File: src/rtl/ex_hazard_ctrl.sv
// rtl/ex_hazard_ctrl.sv - RAW hazard detection and forwarding-select register for the dual-slot VLIW pipeline
//
// Tracks the writers of the bundles now in EX (stage A) and MEM (stage Z). For each
// source the ID bundle uses, it picks a forwarding select, or raises stall/bubble when
// forwarding cannot supply the value in time.
//
// Optional feature macro: VLIW_FORWARDING_EN. When it is undefined, every select is 0
// and any match against an A or Z writer stalls until that writer has retired.
//
// Ports:
//   clk, reset (async, active-low)
//   id_valid, id_alu_regWrite, id_mem_regWrite, id_memRead, id_memWrite, id_aluSrcB
//   id_alu_rn, id_alu_rm, id_alu_rd, id_mem_rn, id_mem_rd : ID bundle register fields
//   flush                    : redirect, kills the ID bundle
//   stall, bubble            : hold IF/ID, load a NOP into ID/EX
//   f_alu_reg_rn_sel, f_alu_reg_rm_sel, f_mem_reg_rn_sel : 0 rf, 1 EX/MEM ALU, 2 MEM/WB ALU, 3 MEM/WB load
//   f_mem_reg_rd_sel         : store data, 0 rf, 1 EX/MEM ALU
//   stall_count              : saturating count of stall cycles
module ex_hazard_ctrl (
  input  logic        clk,
  input  logic        reset,
  input  logic        id_valid,
  input  logic        id_alu_regWrite,
  input  logic        id_mem_regWrite,
  input  logic        id_memRead,
  input  logic        id_memWrite,
  input  logic        id_aluSrcB,
  input  logic [2:0]  id_alu_rn,
  input  logic [2:0]  id_alu_rm,
  input  logic [2:0]  id_alu_rd,
  input  logic [2:0]  id_mem_rn,
  input  logic [2:0]  id_mem_rd,
  input  logic        flush,
  output logic        stall,
  output logic        bubble,
  output logic [1:0]  f_alu_reg_rn_sel,
  output logic [1:0]  f_alu_reg_rm_sel,
  output logic [1:0]  f_mem_reg_rn_sel,
  output logic        f_mem_reg_rd_sel,
  output logic [15:0] stall_count
);

  // Writer history: A = bundle in EX, Z = bundle in MEM.
  logic       r_a_alu_v, r_a_ld_v, r_z_alu_v, r_z_ld_v;
  logic [2:0] r_a_alu_rd, r_a_ld_rd, r_z_alu_rd, r_z_ld_rd;

  logic [1:0]  r_alu_rn_sel, r_alu_rm_sel, r_mem_rn_sel;
  logic        r_mem_rd_sel;
  logic [15:0] r_stall_count;

  // Match vector for one source: {A load, A ALU, Z load, Z ALU}.
  function automatic logic [3:0] match_vec(
    input logic [2:0] s,
    input logic a_ld_v, input logic [2:0] a_ld_rd,
    input logic a_alu_v, input logic [2:0] a_alu_rd,
    input logic z_ld_v, input logic [2:0] z_ld_rd,
    input logic z_alu_v, input logic [2:0] z_alu_rd);
    match_vec = {a_ld_v && (a_ld_rd == s), a_alu_v && (a_alu_rd == s),
                 z_ld_v && (z_ld_rd == s), z_alu_v && (z_alu_rd == s)};
  endfunction

  // Operand source: returns {hazard, sel[1:0]}.
  function automatic logic [2:0] op_chk(input logic used, input logic [3:0] m);
`ifdef VLIW_FORWARDING_EN
    // Nearest writer wins; within a stage the load outranks the ALU slot.
    if (!used)     op_chk = 3'b000;
    else if (m[3]) op_chk = 3'b100;
    else if (m[2]) op_chk = 3'b001;
    else if (m[1]) op_chk = 3'b011;
    else if (m[0]) op_chk = 3'b010;
    else           op_chk = 3'b000;
`else
    op_chk = {used & (|m), 2'b00};
`endif
  endfunction

  // Store data only has an EX/MEM ALU bypass; anything else in Z must retire first.
  function automatic logic [1:0] st_chk(input logic used, input logic [3:0] m);
`ifdef VLIW_FORWARDING_EN
    if (!used)            st_chk = 2'b00;
    else if (m[3])        st_chk = 2'b10;
    else if (m[2])        st_chk = 2'b01;
    else if (m[1] | m[0]) st_chk = 2'b10;
    else                  st_chk = 2'b00;
`else
    st_chk = {used & (|m), 1'b0};
`endif
  endfunction

  logic       w_use_alu_rn, w_use_alu_rm, w_use_mem_rn, w_use_mem_rd;
  logic [3:0] w_m_alu_rn, w_m_alu_rm, w_m_mem_rn, w_m_mem_rd;
  logic [2:0] w_c_alu_rn, w_c_alu_rm, w_c_mem_rn;
  logic [1:0] w_c_mem_rd;
  logic       w_hazard, w_stall;

  assign w_use_alu_rn = id_alu_regWrite;
  assign w_use_alu_rm = id_alu_regWrite & ~id_aluSrcB;
  assign w_use_mem_rn = id_memRead | id_memWrite;
  assign w_use_mem_rd = id_memWrite;

  assign w_m_alu_rn = match_vec(id_alu_rn, r_a_ld_v, r_a_ld_rd, r_a_alu_v, r_a_alu_rd,
                                r_z_ld_v, r_z_ld_rd, r_z_alu_v, r_z_alu_rd);
  assign w_m_alu_rm = match_vec(id_alu_rm, r_a_ld_v, r_a_ld_rd, r_a_alu_v, r_a_alu_rd,
                                r_z_ld_v, r_z_ld_rd, r_z_alu_v, r_z_alu_rd);
  assign w_m_mem_rn = match_vec(id_mem_rn, r_a_ld_v, r_a_ld_rd, r_a_alu_v, r_a_alu_rd,
                                r_z_ld_v, r_z_ld_rd, r_z_alu_v, r_z_alu_rd);
  assign w_m_mem_rd = match_vec(id_mem_rd, r_a_ld_v, r_a_ld_rd, r_a_alu_v, r_a_alu_rd,
                                r_z_ld_v, r_z_ld_rd, r_z_alu_v, r_z_alu_rd);

  assign w_c_alu_rn = op_chk(w_use_alu_rn, w_m_alu_rn);
  assign w_c_alu_rm = op_chk(w_use_alu_rm, w_m_alu_rm);
  assign w_c_mem_rn = op_chk(w_use_mem_rn, w_m_mem_rn);
  assign w_c_mem_rd = st_chk(w_use_mem_rd, w_m_mem_rd);

  assign w_hazard = w_c_alu_rn[2] | w_c_alu_rm[2] | w_c_mem_rn[2] | w_c_mem_rd[1];
  // flush kills the ID bundle, so its hazards are moot.
  assign w_stall  = id_valid & w_hazard & ~flush;

  always_ff @(posedge clk or negedge reset) begin
    if (!reset) begin
      r_a_alu_v     <= 1'b0;
      r_a_alu_rd    <= 3'd0;
      r_a_ld_v      <= 1'b0;
      r_a_ld_rd     <= 3'd0;
      r_z_alu_v     <= 1'b0;
      r_z_alu_rd    <= 3'd0;
      r_z_ld_v      <= 1'b0;
      r_z_ld_rd     <= 3'd0;
      r_alu_rn_sel  <= 2'd0;
      r_alu_rm_sel  <= 2'd0;
      r_mem_rn_sel  <= 2'd0;
      r_mem_rd_sel  <= 1'b0;
      r_stall_count <= 16'd0;
    end else begin
      r_z_alu_v  <= r_a_alu_v;
      r_z_alu_rd <= r_a_alu_rd;
      r_z_ld_v   <= r_a_ld_v;
      r_z_ld_rd  <= r_a_ld_rd;
      if (flush | w_stall) begin
        // A bubble (or killed bundle) enters EX: no writers, no forwarding.
        r_a_alu_v    <= 1'b0;
        r_a_alu_rd   <= 3'd0;
        r_a_ld_v     <= 1'b0;
        r_a_ld_rd    <= 3'd0;
        r_alu_rn_sel <= 2'd0;
        r_alu_rm_sel <= 2'd0;
        r_mem_rn_sel <= 2'd0;
        r_mem_rd_sel <= 1'b0;
      end else begin
        r_a_alu_v    <= id_valid & id_alu_regWrite;
        r_a_alu_rd   <= id_alu_rd;
        r_a_ld_v     <= id_valid & id_memRead & id_mem_regWrite;
        r_a_ld_rd    <= id_mem_rd;
        r_alu_rn_sel <= w_c_alu_rn[1:0];
        r_alu_rm_sel <= w_c_alu_rm[1:0];
        r_mem_rn_sel <= w_c_mem_rn[1:0];
        r_mem_rd_sel <= w_c_mem_rd[0];
      end
      if (w_stall && (r_stall_count != 16'hFFFF))
        r_stall_count <= r_stall_count + 16'd1;
    end
  end

  assign stall            = w_stall;
  assign bubble           = w_stall;
  assign f_alu_reg_rn_sel = r_alu_rn_sel;
  assign f_alu_reg_rm_sel = r_alu_rm_sel;
  assign f_mem_reg_rn_sel = r_mem_rn_sel;
  assign f_mem_reg_rd_sel = r_mem_rd_sel;
  assign stall_count      = r_stall_count;

endmodule

File: config.mk
export PLATFORM = asap7
export DESIGN_NAME = ex_hazard_ctrl
export DESIGN_NICKNAME = d
export VERILOG_FILES = /design/src/rtl/ex_hazard_ctrl.sv
export SDC_FILE = /design/constraint.sdc
export NUM_CORES = 1
export LEC_CHECK = 0
export ABC_AREA = 1
export BUFFER_PORTS_ARGS = -buffer_cell BUFx2_ASAP7_75t_R
export CAP_MARGIN = 20
export CORE_UTILIZATION = 45
export CORNER = BC
export DETAILED_ROUTE_END_ITERATION = 8
export GPL_ROUTABILITY_DRIVEN = 0
export PLACE_DENSITY = 0.68
export SLEW_MARGIN = 20
export SYNTH_ARGS = -nofsm -noshare
export SYNTH_HDL_FRONTEND = slang
export SYNTH_SLANG_ARGS = --single-unit
File: constraint.sdc
# times in ps, capacitances in fF
create_clock -name clk -period 300 [get_ports clk]
set_input_delay 15 -clock clk [delete_from_list [all_inputs] [get_ports clk]]
set_output_delay 15 -clock clk [all_outputs]
set_load 3 [all_outputs]
File: asap7_excerpts/config.mk
# From asap7/config.mk (excerpt)
# A value set with ?= is a default, which the design's own settings replace.
export DONT_USE_CELLS          = *x1p*_ASAP7* *xp*_ASAP7*
export DONT_USE_CELLS          += SDF* ICG*
export PLACE_DENSITY ?= 0.60
export MIN_ROUTING_LAYER       ?= M2
export MIN_CLK_ROUTING_LAYER   ?= M4
export MAX_ROUTING_LAYER       ?= M7
File: asap7_excerpts/tech.lef
# From asap7/lef/asap7_tech_1x_201209.lef (excerpt)
LAYER M2
  TYPE ROUTING ;
  DIRECTION HORIZONTAL ;
  WIDTH 0.018 ;
  PITCH 0.045 0.036 ;
END M2
LAYER M3
  TYPE ROUTING ;
  DIRECTION VERTICAL ;
  PITCH 0.036 ;
  WIDTH 0.018 ;
END M3
LAYER M4
  TYPE ROUTING ;
  DIRECTION HORIZONTAL ;
  PITCH 0.048 ;
  WIDTH 0.024 ;
END M4
LAYER M5
  TYPE ROUTING ;
  DIRECTION VERTICAL ;
  PITCH 0.048 ;
  WIDTH 0.024 ;
END M5
LAYER M6
  TYPE ROUTING ;
  DIRECTION HORIZONTAL ;
  PITCH 0.064 ;
  WIDTH 0.032 ;
END M6
LAYER M7
  TYPE ROUTING ;
  DIRECTION VERTICAL ;
  PITCH 0.064 ;
  WIDTH 0.032 ;
  TYPE ROUTING ;
  DIRECTION VERTICAL ;
END M7
# From asap7/lef/asap7sc7p5t_28_R_1x_220121a.lef (excerpt)
SITE asap7sc7p5t
  CLASS CORE ;
  SIZE 0.054 BY 0.270 ;
END asap7sc7p5t
File: asap7_excerpts/setRC.tcl
# From asap7/setRC.tcl (excerpt)
# kohm/um and fF/um, for estimates until the routed wires are extracted.
set_layer_rc -layer M2 -resistance 4.62311E-02 -capacitance 1.84542E-01
set_layer_rc -layer M3 -resistance 3.63251E-02 -capacitance 1.53955E-01
set_layer_rc -layer M4 -resistance 2.03083E-02 -capacitance 1.89434E-01
set_layer_rc -layer M5 -resistance 1.93005E-02 -capacitance 1.71593E-01
set_layer_rc -layer M6 -resistance 1.18619E-02 -capacitance 1.76146E-01
set_layer_rc -layer M7 -resistance 1.25311E-02 -capacitance 1.47030E-01
set_wire_rc -signal -resistance 3.23151E-02 -capacitance 1.73323E-01
set_wire_rc -clock -resistance 5.13971E-02 -capacitance 1.44549E-01
File: asap7_excerpts/cells.lib
/* An excerpt, not the whole library; the values are those that the flow read. It holds, for a
   selection of cell families, the type with the most total area after synthesis (run 1). Some cells
   of the worst setup path after layout (run 1) are included. Delay tables are given for some arcs
   of that path, cut to the rows and columns near its slews and loads. The other tables are samples,
   cut to their first index points. All files have the units and conditions of the first. Other
   cells, attributes and tables are omitted. */
/* asap7/lib/NLDM/asap7sc7p5t_INVBUF_RVT_FF_nldm_220122.lib.gz */
library (asap7sc7p5t_INVBUF_RVT_FF_nldm_211120) {
  delay_model : table_lookup;
  capacitive_load_unit (1,ff);
  leakage_power_unit : "1pW";
  time_unit : "1ps";
  voltage_unit : "1V";
  nom_temperature : 0;
  nom_voltage : 0.77;
  operating_conditions (PVT_0P77V_0C) {
    process : 1;
    temperature : 0;
    voltage : 0.77;
  }
  lu_table_template (delay_template_7x7_x1) {
    variable_1 : input_net_transition;
    variable_2 : total_output_net_capacitance;
  }
  cell (BUFx2_ASAP7_75t_R) {
    area : 0.0729;
    pin (Y) {
      direction : output;
      function : "A";
      timing () {
        related_pin : "A";
        timing_sense : positive_unate;
        timing_type : combinational;
        cell_rise (delay_template_7x7_x1) {
          index_1 ("20, 40, 80, 160");
          index_2 ("1.44, 2.88, 5.76");
          values ( \
            "17.1077, 19.4002, 23.4934", \
            "20.8177, 23.184, 27.2907", \
            "25.6039, 28.1015, 32.3042", \
            "31.6728, 34.398, 38.8072" \
          );
        }
      }
    }
    pin (A) {
      direction : input;
      capacitance : 0.577042;
      rise_capacitance : 0.577042;
      fall_capacitance : 0.576706;
    }
  }
}
/* asap7/lib/NLDM/asap7sc7p5t_OA_RVT_FF_nldm_211120.lib.gz */
library (asap7sc7p5t_OA_RVT_FF_nldm_211120) {
  cell (OAI21x1_ASAP7_75t_R) {
    area : 0.11664;
    leakage_power () {
      value : 91.5746;
    }
    pin (Y) {
      direction : output;
      function : "(!A1 * !A2) + (!B)";
    }
    pin (A1) {
      direction : input;
      capacitance : 1.23921;
      rise_capacitance : 1.23921;
      fall_capacitance : 1.22492;
    }
    pin (A2) {
      direction : input;
      capacitance : 1.07892;
      rise_capacitance : 1.07761;
      fall_capacitance : 1.07892;
    }
    pin (B) {
      direction : input;
      capacitance : 1.37889;
      rise_capacitance : 1.37827;
      fall_capacitance : 1.37889;
    }
  }
}
/* asap7/lib/NLDM/asap7sc7p5t_SIMPLE_RVT_FF_nldm_211120.lib.gz */
library (asap7sc7p5t_SIMPLE_RVT_FF_nldm_250407) {
  lu_table_template (delay_template_7x7) {
    variable_1 : input_net_transition;
    variable_2 : total_output_net_capacitance;
  }
  cell (NAND2x1_ASAP7_75t_R) {
    area : 0.08748;
    cell_leakage_power : 73.0228;
    leakage_power () {
      value : 73.0228;
    }
    pin (Y) {
      direction : output;
      function : "(!A) + (!B)";
      timing () {
        related_pin : "B";
        timing_sense : negative_unate;
        timing_type : combinational;
        cell_fall (delay_template_7x7) {
          index_1 ("5, 10");
          index_2 ("0.72, 1.44, 2.88");
          values ( \
            "5.07962, 6.60964, 9.56679", \
            "6.2146, 8.04685, 11.0664" \
          );
        }
      }
    }
    pin (A) {
      direction : input;
      capacitance : 1.07898;
      rise_capacitance : 1.07898;
      fall_capacitance : 1.04531;
    }
    pin (B) {
      direction : input;
      capacitance : 1.08055;
      rise_capacitance : 1.07894;
      fall_capacitance : 1.08055;
    }
  }
  cell (NOR2x1_ASAP7_75t_R) {
    area : 0.08748;
    cell_leakage_power : 45.8729;
    leakage_power () {
      value : 45.8729;
    }
    pin (Y) {
      direction : output;
      function : "(!A * !B)";
      timing () {
        related_pin : "A";
        timing_sense : negative_unate;
        timing_type : combinational;
        cell_fall (delay_template_7x7) {
          index_1 ("5, 10, 20");
          index_2 ("1.44, 2.88");
          values ( \
            "8.75091, 12.1944", \
            "10.2766, 13.7406", \
            "13.0528, 16.8839" \
          );
        }
      }
    }
    pin (A) {
      direction : input;
      capacitance : 1.08944;
      rise_capacitance : 1.05275;
      fall_capacitance : 1.08944;
    }
    pin (B) {
      direction : input;
      capacitance : 1.10419;
      rise_capacitance : 1.10419;
      fall_capacitance : 1.10223;
    }
  }
  cell (XOR2x2_ASAP7_75t_R) {
    area : 0.16038;
    pin (Y) {
      direction : output;
      function : "(A * !B) + (!A * B)";
      timing () {
        related_pin : "B";
        timing_sense : non_unate;
        timing_type : combinational;
        cell_rise (delay_template_7x7) {
          index_1 ("40, 80, 160");
          index_2 ("1.44, 2.88, 5.76");
          values ( \
            "32.7811, 35.3928, 39.8584", \
            "39.2371, 41.8523, 46.3264", \
            "48.7828, 51.403, 55.8866" \
          );
        }
      }
    }
    pin (A) {
      direction : input;
      capacitance : 0.995826;
      rise_capacitance : 0.918719;
      fall_capacitance : 0.995826;
    }
    pin (B) {
      direction : input;
      capacitance : 1.08174;
      rise_capacitance : 1.08174;
      fall_capacitance : 1.0752;
    }
  }
}
/* asap7/lib/NLDM/asap7sc7p5t_SEQ_RVT_FF_nldm_220123.lib */
library (asap7sc7p5t_SEQ_RVT_FF_nldm_220123) {
  lu_table_template (delay_template_7x7) {
    variable_1 : input_net_transition;
    variable_2 : total_output_net_capacitance;
  }
  power_lut_template (passive_power_template_7x1) {
    variable_1 : input_transition_time;
  }
  cell (DFFASRHQNx1_ASAP7_75t_R) {
    area : 0.37908;
    leakage_power () {
      value : 190.671;
    }
    pin (QN) {
      direction : output;
      function : "IQN";
      timing () {
        related_pin : "CLK";
        timing_sense : non_unate;
        timing_type : rising_edge;
        cell_rise (delay_template_7x7) {
          index_1 ("10, 20, 40");
          index_2 ("11.52, 23.04, 46.08");
          values ( \
            "74.0094, 104.727, 165.441", \
            "76.7139, 107.432, 168.159", \
            "80.6348, 111.372, 172.001" \
          );
        }
      }
    }
    pin (CLK) {
      direction : input;
      capacitance : 0.503152;
      rise_capacitance : 0.503152;
      fall_capacitance : 0.502958;
      internal_power () {
        when : "(!D * !RESETN * !SETN * !QN)";
        rise_power (passive_power_template_7x1) {
          index_1 ("5, 10, 20");
          values ( \
            "0.3345, 0.32966, 0.324972" \
          );
        }
      }
    }
    pin (D) {
      direction : input;
      capacitance : 0.623429;
      rise_capacitance : 0.623429;
      fall_capacitance : 0.620511;
    }
    pin (RESETN) {
      direction : input;
      capacitance : 0.802909;
      rise_capacitance : 0.802909;
      fall_capacitance : 0.800303;
    }
    pin (SETN) {
      direction : input;
      capacitance : 1.16446;
      rise_capacitance : 1.16211;
      fall_capacitance : 1.16446;
    }
    ff (IQN,IQNN) {
      clear : "!SETN";
      clocked_on : "CLK";
      next_state : "!D";
      preset : "!RESETN";
    }
  }
}
=== Use of the excerpt's cells after synthesis (run 1) ===
{| class="wikitable"
|+ Cells by type
! library cell !! number !! total area (µm²)
|-
| DFFASRHQNx1 || 32 || 12.131
|-
| OAI21x1 || 35 || 4.082
|-
| NAND2x1 || 44 || 3.849
|-
| NOR2x1 || 38 || 3.324
|-
| XOR2x2 || 12 || 1.925
|-
| BUFx2 || 8 || 0.583
|-
| types not in the excerpt (29) || 187 || 20.587
|-
| total || 356 || 46.481
|}

=== Worst setup path after layout (run 1), arc by arc ===
Extracted parasitics: loads include the wires, and delays are computed at the effective capacitance, not at the whole load.

* Kind: flip-flop to output port
* Launch clock arrival: 37.4 ps

{| class="wikitable"
|+ Arcs
! library cell !! arc !! edge in and out !! input wire delay (ps) !! input transition (ps) !! load (fF) !! arc delay (ps) !! output arrival (ps)
|-
| DFFASRHQNx1 || CLK->QN || rise->rise || 0.0 || 21.8 || 11.60 || 76.4 || 113.9
|-
| XOR2x2 || B->Y || rise->rise || 2.0 || 79.6 || 1.13 || 38.6 || 154.5
|-
| NAND2x1 || B->Y || rise->fall || 0.1 || 9.1 || 1.19 || 7.2 || 161.7
|-
| NOR2x1 || B->Y || fall->rise || 0.1 || 9.0 || 1.07 || 8.0 || 169.8
|-
| NOR2x1 || A->Y || rise->fall || 0.0 || 11.0 || 1.56 || 10.8 || 180.7
|-
| AOI21x1 || A1->Y || fall->rise || 0.2 || 12.7 || 1.39 || 10.3 || 191.2
|-
| NOR2x1 || A->Y || rise->fall || 0.2 || 14.5 || 1.70 || 12.1 || 203.5
|-
| AOI21x1 || A1->Y || fall->rise || 0.2 || 14.1 || 6.45 || 23.8 || 227.5
|-
| BUFx2 || A->Y || rise->rise || 0.6 || 43.2 || 3.80 || 24.6 || 252.7
|}

* Arrival time: 253.5 ps
* Required time: 285.0 ps
* Slack: 31.5 ps

==> metrics.txt, run 1 <==
pwr dens=7865 nW/um^2; Leakage=29.07 nW; syn_area_per_cell=0.1306 um^2; Worst EP arrival=253 ps; cells along the critical path=XOR2x2, NAND2x1, NOR2x1, NOR2x1, AOI21x1, NOR2x1, AOI21x1, BUFx2; Hold Fails Final Rpt=0; Hold Crit Class=primary input to asynchronous set/reset pin; CTS tree=done; vias per inst=5.932; Root Buffer=BUFx2; ant diodes=0; setup ws final=31.52 ps; power consumption=0.4062 mW; total gr overflow=0; crit-path most repeated cell=NOR2x1; worst vdd ir=2.602 mV; CP Launch Type=flop; CTS Sinks=32; vias in the first global route=2889; Total GRT Usage=7.157%; Die Wd=12.16 um; largest net degree at the start of global routing=33; Worst Skew=3.547 ps; Post-Syn Instances=356; I/O Buffers=41; Ports=49; total vias in the final route=2978; Slew @ Worst Pin=106.2 ps; # fillers=575; CP Capture Type=primary output; Mapped Area=46.48 um^2; r2r endpoint=stall_count[6]; sequential-to-total area share from yosys stat=26.10%; # placed instances=478; Die Ht=12.16 um; max frequency=3725 MHz; kind of critical path=flop to primary output; WHS=0.8086 ps; Worst Path Buf+Inv=1; global-route wire length before repair=1366 um; Reg clk slew, reported paths=23 ps; Synth cell types=35; status=finished clean; Max-cap violations=0; Ys Warns=1; Initial Util=46.08%; fraction of layout instances using a drive strength above 1=32.94%; H-tree depth=2; clock latency on the worst-skew pair=39 ps; CTS max path bufs=2; Worst path top cell family by delay=flip-flops; critical path required time=285 ps; area growth from synthesis to layout=11.10%; worst slack, placed=48.37 ps; unrepaired setup endpoints after global routing=no; max incr delay on CP=76 ps; Post-synth top flop=DFFASRHQNx1; fin cells=502; 1st-iter DRT viols=56; Setup TNS Final=0 ps; nets=451; CP max-delay cell=DFFASRHQNx1; drt wl/cell=1.655 um; Min Clock Period, post-route=268.5 ps; worst rel slew slack=66.82%; fin. max-slew vios=0; post-CTS setup buffer count=0; FP Rows=37; CTS Buf Count=5; final wirelength=831 um; Final HPWL DP=666.9 um; Post-synth ARST share=100.0%; final antenna-violating net count=0; Crit Path Max Fanout=9; Tcrit/Tclk final=89.49%; synthesis-stage register bit count=32; r2r setup slk=41 ps; DRC Markers=0; Worst R2R Path Depth=9; r2r startpoint=r_a_alu_rd[1]; drt pass-1 iters=3; Core ar.=100.9 um^2; Final Setup Violations=0; die footprint=147.9 um^2
[per-layer routing]
| layer | vias to the layer above | wire length [um] | global-route usage (%) |
|---|---|---|---|
| M6 | 0 | 0 | 0 |
| M2 | 1665 | 322 | 16.23 |
| M4 | 31 | 61 | 2.231 |
| M5 | 0 | 31 | 2.223 |
| M7 | - | 0 | 0 |
| M3 | 120 | 415 | 14.31 |
| M1 | 1162 | - | - |
[through the flow]
stage                     cell area (um^2)  util (%)
final                                51.64     51.19
after global routing                 51.64     51.19
after CTS                            51.57     51.12
after detailed placement             49.69     49.26
after global placement               49.69     49.26
after floorplan                      48.10         -
[worst register-to-register path: cells and delay by family, from the launching register on]
kind	cells	stage delay (ps)
DFF	1	76
and+or+nand+nor	5	70
AOI/OAI and AO/OA	3	59
xor gates and xnor gates	1	41
[registers in the layout (all words and copies together) (netlist names)]
signal,flops
r_a_ld_rd,3
r_z_alu_v,1
r_a_alu_v,1
r_a_alu_rd,3
r_z_ld_v,1
r_z_alu_rd,3
stall_count,16
r_a_ld_v,1
r_z_ld_rd,3
[worst max-delay path by stage]
stage,startpoint,end,cells past startpoint
floorplan,r_z_ld_rd[2],stall_count[10],11
finish,r_a_alu_rd[1],stall,8
CTS,r_a_alu_rd[1],stall,8
global route,r_a_alu_rd[1],stall,8
detailed placement,r_a_alu_rd[1],stall_count[12],9
global placement,r_a_alu_rd[1],stall_count[8],9
[area by class of cell]
class	instances	area, um^2	area share, %
Sequential cell	32	12.13	23.49
Inverter	55	2.814	5.449
Multi-Input combinational cell	235	27.72	53.67
Clock buffer	7	0.7144	1.383
Tap cell	74	2.158	4.178
Timing Repair Buffer	59	4.330	8.385
Clock inverter	1	0.07290	0.1412
Tie cell	39	1.706	3.303
[placed cells by master, fill, tap and decap left out]
cell	instances
OA21x2	1
AO21x1	3
AND5x1	1
BUFx3	2
AOI22x1	4
DFFASRHQNx1	32
TIEHIx1	32
NAND3x2	2
NOR3x1	8
BUFx2	62
INVx6	1
INVx2	9
INVx3	4
AOI21x1	22
TIELOx1	7
AND4x1	1
NAND2x1	44
XNOR2x1	9
AND3x1	8
NOR2x1	38
BUFx8	2
INVx5	2
AND2x2	10
NAND3x1	2
XNOR2x2	17
OAI21x1	35
NAND2x2	11
NOR3x2	1
NOR2x2	5
OR5x1	1
INVx1	40
XOR2x2	12
[synth_stat cells (all sizes together), types with 3 or more instances]
cell / instances / area, um^2
XOR2: 12 / 1.925
AOI22: 4 / 0.5832
DFFASRHQN: 32 / 12.13
INV: 55 / 2.814
NOR2: 43 / 4.053
AND2: 10 / 0.8748
AND3: 8 / 0.6998
NAND3: 4 / 0.9040
NOR3: 9 / 1.575
AOI21: 22 / 2.566
OAI21: 35 / 4.082
AO21: 3 / 0.2624
XNOR2: 26 / 4.301
BUF: 32 / 3.732
NAND2: 55 / 5.453
[cell families (layout without fill, tap and decap cells)]
kind of cell	after synthesis	after routing	synth area share (%)
AO/OA/AOI/OAI	65	65	16.34
XOR/XNOR	38	38	13.39
buffers and inverters	87	122	14.08
flip-flops	32	32	26.10
other	2	39	0.1882
AND/OR/NAND/NOR	132	132	29.89
[what timing repair did]
| item | 4_1_cts | 5_1_grt |
|---|---|---|
| resized for setup | 0 | 0 |
| endpoints found under the hold margin | 40 | 1 |
| hold buffers | 15 | 1 |
[power by group]
group          internal, mW  switching, mW
logic                0.0684         0.0823
registers             0.117         0.0263
clock network        0.0540         0.0577
total                 0.240          0.166
No activity file was read; power rests on OpenSTA's default activity.
==> run 2, diff against run 1 <==
CORE_UTILIZATION = 59   (was 45)
GPL_TIMING_DRIVEN = 0   (was default)
PLACE_DENSITY = 0.85   (was 0.68)
SETUP_SLACK_MARGIN = 15.0   (was default)
==> run 2 against run 1 <==
Cell area up 6.2%. Setup slack worse by 2.0 ps. Die area down 20%. Global-route usage up 1.6 points. First-iteration DRC count down 68%. Combinational power up 15%. Cell count up 3.4%. Non-clock buffer count up 27. Count of clock-buffer cells in the layout unchanged. Clock power up 20%. Critical path depth up 2.
==> metrics.txt, run 2 (synthesized netlist as in run 1, its figures left out) <==
critical path required time=285 ps (about the same); M3 WL=421 um (was 415 um); worst vdd ir=4.146 mV (was 2.602 mV); # fillers=424 (was 575); M4 wire length=49 um (was 61 um); Largest register FFs=16 (unchanged); I/O Buffers=31 (was 41); worst slack, placed=54.93 ps (was 48.37 ps); vias in the first global route=2985 (was 2889); Die Wd=10.88 um (was 12.16 um); Worst R2R Path Depth=11 (was 9); DRC Markers=0 (unchanged); post-CTS setup buffer count=0 (unchanged); area growth from synthesis to layout=17.97% (was 11.10%); utilization after layout=72.11% (was 51.19%); kind of critical path=flop to primary output (unchanged); vias per inst=5.933 (was 5.932); Min Clock Period, post-route=270.5 ps (was 268.5 ps); CTS max path bufs=2 (unchanged); Total GRT Usage=8.719% (was 7.157%); fin. max-slew vios=0 (unchanged); Core ar.=76.05 um^2 (was 100.9 um^2); Ports=49 (unchanged); max frequency=3697 MHz (was 3725 MHz); final antenna-violating net count=0 (unchanged); unrepaired setup endpoints after global routing=no (unchanged); fraction of layout instances using a drive strength above 1=36.92% (was 32.94%); drt pass-1 iters=3 (unchanged); Hold Fails Final Rpt=0 (unchanged); global-route wire length before repair=1341 um (was 1366 um); Worst EP arrival=255 ps (was 253 ps); Slew @ Worst Pin=114.0 ps (was 106.2 ps); Final Setup Violations=0 (unchanged); WL M2=298 um (was 322 um); status=finished clean (unchanged); Crit Path Max Fanout=5 (was 9); drt wl/cell=1.547 um (was 1.655 um); Tcrit/Tclk final=90.16% (was 89.49%); ant diodes=0 (unchanged); 1st-iter DRT viols=18 (was 56); Die Ht=10.88 um (was 12.16 um); commonest non-fill, non-tap cells in the layout=BUFx2, NAND2x1, INVx1 (unchanged); cells along the critical path=XNOR2x2, NOR2x1, NAND2x2, NAND2x2, INVx2, AOI21x1, NOR2x1, AOI21x1, BUFx2, BUFx2 (was XOR2x2, NAND2x1, NOR2x1, NOR2x1, AOI21x1, NOR2x1, AOI21x1, BUFx2); Root Buffer=BUFx2 (unchanged); clock latency on the worst-skew pair=39 ps (about the same); CP Launch Type=flop (unchanged); FP Rows=32 (was 37); CTS tree=done (unchanged); Worst Skew=4.283 ps (was 3.547 ps); CTS Sinks=32 (unchanged); setup ws final=29.53 ps (was 31.52 ps); nets=478 (was 451); die footprint=118.3 um^2 (was 147.9 um^2); Crit. Startpoint=r_z_ld_rd[2] (was r_a_alu_rd[1]); CP Capture Type=primary output (unchanged); post-CTS resize count=0 (unchanged); r2r startpoint=r_z_ld_rd[2] (was r_a_alu_rd[1]); largest net degree at the start of global routing=33 (unchanged); total gr overflow=0 (unchanged); # placed instances=488 (was 478); max incr delay on CP=61 ps (was 76 ps); Leakage=33.28 nW (was 29.07 nW); commonest non-fill, non-tap cell in the layout=BUFx2 (unchanged); pwr dens=8083 nW/um^2 (was 7865 nW/um^2); Initial Util=61.12% (was 46.08%); WHS=0.4138 ps (was 0.8086 ps); CP max-delay cell=DFFASRHQNx1 (unchanged); H-tree depth=2 (unchanged); Final HPWL DP=647 um (was 666.9 um); Setup TNS Final=0 ps (unchanged); CTS Buf Count=5 (unchanged); worst rel slew slack=64.38% (was 66.82%); final wirelength=803 um (was 831 um); Max-cap violations=0 (unchanged); Hold Crit Class=primary input to asynchronous set/reset pin (unchanged); Reg clk slew, reported paths=26 ps (was 23 ps); fin cells=519 (was 502); hold_buf cts=23 (was 15); total vias in the final route=3079 (was 2978)
[run 2: cell count changes in the layout (fill, tap and decap cells not counted)]
cell | previous run | this run
BUFx3 | 2 | 5
BUFx12f | 0 | 1
INVx3 | 4 | 3
BUFx6f | 0 | 12
BUFx5 | 0 | 1
BUFx8 | 2 | 0
BUFx12 | 0 | 2
BUFx2 | 62 | 67
BUFx4f | 0 | 5
INVx5 | 2 | 3
[run 2: final timing paths]
check                                       end  slack, ps
worst max-delay path                      stall         30
worst min-delay path            stall_count[11]        0.4
worst max register to register  stall_count[12]         51
worst min register to register  stall_count[15]         45
max in group asynchronous        stall_count[2]        273
min in group clk                   r_a_ld_rd[0]          2
[run 2: layout make-up]
type / count / area, um^2 / share of cell area [%]
Inverter: 55 / 2.814 / 5.132
Clock buffer: 7 / 0.8311 / 1.516
Sequential cell: 32 / 12.13 / 22.12
Multi-Input combinational cell: 235 / 27.72 / 50.55
Tie cell: 39 / 1.706 / 3.111
Clock inverter: 1 / 0.1021 / 0.1861
Tap cell: 64 / 1.866 / 3.403
Timing Repair Buffer: 54 / 3.937 / 7.179
Buffer: 32 / 3.732 / 6.807
[run 2: where the power goes]
group          switching, mW  internal (mW)  leakage [nW]
clock network         0.0637         0.0704         0.756
registers             0.0180          0.117          3.38
logic                 0.0934         0.0803          29.1
[run 2: worst max-delay path, delay by kind of cell (launching register included)]
kind	cells	cell delay (ps)
DFF	1	61
and+or+nand+nor	4	44
buffers and inverters	3	42
AOI/OAI and AO/OA	2	34
xor gates and xnor gates	1	32
[run 2: per-layer routing]
layer	part of all wire (%)	global-route usage, %
M7	0	0
M6	0	0
M5	4.4	3.229
M4	6.1	2.173
M3	52	18.31
M2	37	18.64
[run 2: stage by stage]
step	total power, mW	area (um^2)
floorplan	0.2789	48.10
global placement	0.3030	52.23
detailed placement	0.3054	52.23
CTS	0.4442	54.84
global route	0.4568	54.84
finish	0.4432	54.84
==> run 3, diff against run 2 <==
CORE_UTILIZATION = 28   (was 59)
PLACE_DENSITY = 0.49   (was 0.85)
REMOVE_ABC_BUFFERS = 1   (was default)
==> run 3 against run 2 <==
The run now ends with hold timing unresolved. Critical path depth decreased by 2. Cell area down 4.8%. Sequential power grew 7%. Clock power down 8%. Sequential share of layout area is 1.1 points higher. Power down 5.5%. Via count is 3.3% lower. Combinational power is 13% lower. Sequential cell count unchanged. Critical path type unchanged. Largest cell class unchanged.
==> metrics.txt, run 3 (synthesized netlist as in run 1, its figures left out) <==
CTS tree=done (unchanged); Final HPWL DP=693.1 um (was 647 um); unrepaired setup endpoints after global routing=no (unchanged); commonest non-fill, non-tap cells in the layout=BUFx2, NAND2x1, INVx1 (unchanged); Largest register FFs=16 (unchanged); Worst R2R Path Depth=9 (was 11); WHS=-1.433 ps (was 0.4138 ps); drt pass-1 iters=3 (unchanged); CTS Buf Count=5 (unchanged); clock latency on the worst-skew pair=41 ps (was 39 ps); Initial Util=28.50% (was 61.12%); Top Layer Used=M5 (unchanged); Core ar.=163.1 um^2 (was 76.05 um^2); fin. max-slew vios=0 (unchanged); Design Area, Final=52.20 um^2 (was 54.84 um^2); Setup TNS Final=0 ps (unchanged); r2r startpoint=r_a_alu_rd[1] (was r_z_ld_rd[2]); H-tree depth=2 (unchanged); largest net degree at the start of global routing=33 (unchanged); DRC Markers=0 (unchanged); failing checks=hold timing; Multi-input gate area=27.83 um^2 (was 27.72 um^2); Tcrit/Tclk final=91.89% (was 90.16%); Slew @ Worst Pin=115.2 ps (was 114.0 ps); Ports=49 (unchanged); Hold Crit Class=primary input to asynchronous set/reset pin (unchanged); Crit Path Max Fanout=9 (was 5); CP Capture Type=primary output (unchanged); worst vdd ir=2.035 mV (was 4.146 mV); # fillers=817 (was 424); r2r endpoint=stall_count[12] (unchanged); die footprint=221.5 um^2 (was 118.3 um^2); Worst Skew=2.205 ps (was 4.283 ps); M4 wire length=56 um (was 49 um); Hold Fails Final Rpt=1 (was 0); power consumption=0.4188 mW (was 0.4432 mW); sequential cell area=12.13 um^2 (unchanged); vias in the first global route=2921 (was 2985); Reg clk slew, reported paths=16 ps (was 26 ps); worst rel slew slack=64.00% (was 64.38%); Worst EP arrival=261 ps (was 255 ps); fin cells=520 (was 519); FP Rows=47 (was 32); 1st-iter DRT viols=42 (was 18); CTS Sinks=32 (unchanged); Final Setup Violations=0 (unchanged); pwr dens=8024 nW/um^2 (was 8083 nW/um^2); critical path required time=285 ps (about the same); total vias in the final route=2976 (was 3079); post-CTS resize count=0 (unchanged); Root Buffer=BUFx4 (was BUFx2); total gr overflow=0 (unchanged); final antenna-violating net count=0 (unchanged); drt wl/cell=1.700 um (was 1.547 um); I/O Buffers=41 (was 31); final wirelength=884 um (was 803 um); Total GRT Usage=5.053% (was 8.719%); Leakage=28.94 nW (was 33.28 nW); Die Ht=14.88 um (was 10.88 um); commonest non-fill, non-tap cell in the layout=BUFx2 (unchanged); status=finished with violations (was finished clean); Max-cap violations=0 (unchanged); Die Wd=14.88 um (was 10.88 um); Min Clock Period, post-route=275.7 ps (was 270.5 ps); global-route wire length before repair=1439 um (was 1341 um); ant diodes=0 (unchanged); vias per inst=5.723 (was 5.933); # placed instances=496 (was 488); nets=450 (was 478); CTS max path bufs=2 (unchanged); WL M2=365 um (was 298 um); fraction of layout instances using a drive strength above 1=32.39% (was 36.92%); max frequency=3628 MHz (was 3697 MHz); r2r setup slk=37 ps (was 51 ps); M3 WL=437 um (was 421 um); utilization after layout=32.00% (was 72.11%); area growth from synthesis to layout=12.30% (was 17.97%); kind of critical path=flop to primary output (unchanged); CP Launch Type=flop (unchanged); Area after DPL=50.10 um^2 (was 52.23 um^2)
## run 3: changes by cell type in the layout (fill, tap and decap cells not counted), sizes merged
cell,before,now
INV,56,55
OAI21,35,36
BUF,93,64
## run 3: repair_timing
action / in CTS / in global routing
setup buffers: 0 / 0
endpoints found under the setup margin: 15 / 0
hold endpoints to repair: 40 / 0
hold buffers: 16 / 0
## run 3: critical path, cell delays in order, from the launching register on
cell and delay (ps):
DFFASRHQNx1 74, XOR2x2 39, NAND2x1 7, NOR2x1 8
NOR2x1 11, AOI21x1 10, NOR2x1 13, AOI21x1 27
BUFx2 25
## run 3: layout make-up
| type | count | area share (%) |
|---|---|---|
| tie cells | 39 | 3.268 |
| multi-input cells | 236 | 53.32 |
| flip-flops and latches | 32 | 23.24 |
| inverters | 55 | 5.391 |
| clock buffers | 7 | 1.564 |
| well taps | 94 | 5.251 |
| repair buffers | 57 | 7.961 |
## run 3: report_power, final
part           leakage, nW  switching, mW  internal, mW
sequential            3.38         0.0258         0.118
clock                0.652         0.0564        0.0665
combinational         24.9         0.0838        0.0682
## run 3: per-layer routing
| metal | vias up | GRT usage [%] |
|---|---|---|
| M2 | 1672 | 11.68 |
| M4 | 27 | 1.604 |
| M6 | 0 | 0 |
| M1 | 1160 | - |
| M7 | - | 0 |
| M5 | 0 | 1.284 |
| M3 | 117 | 9.995 |
## run 3: worst max path at each step
stage,start,end,cells after the start
detailed placement,r_a_alu_rd[0],r_a_alu_rd[2],10
global route,r_a_alu_rd[1],bubble,8
floorplan,r_z_ld_rd[0],r_a_alu_rd[0],10
global placement,r_a_alu_rd[0],r_a_alu_rd[1],10
CTS,r_a_alu_rd[1],bubble,8
finish,r_a_alu_rd[1],bubble,8
## run 3: stage by stage
stage | hold slack (ps) | setup slack [ps]
after floorplan | -1.904 | 38.70
after global placement | 27.54 | 6.094
after detailed placement | 27.69 | 6.091
after CTS | 1.155 | 26.03
after global routing | 1.887 | 16.68
final | -1.433 | 24.33
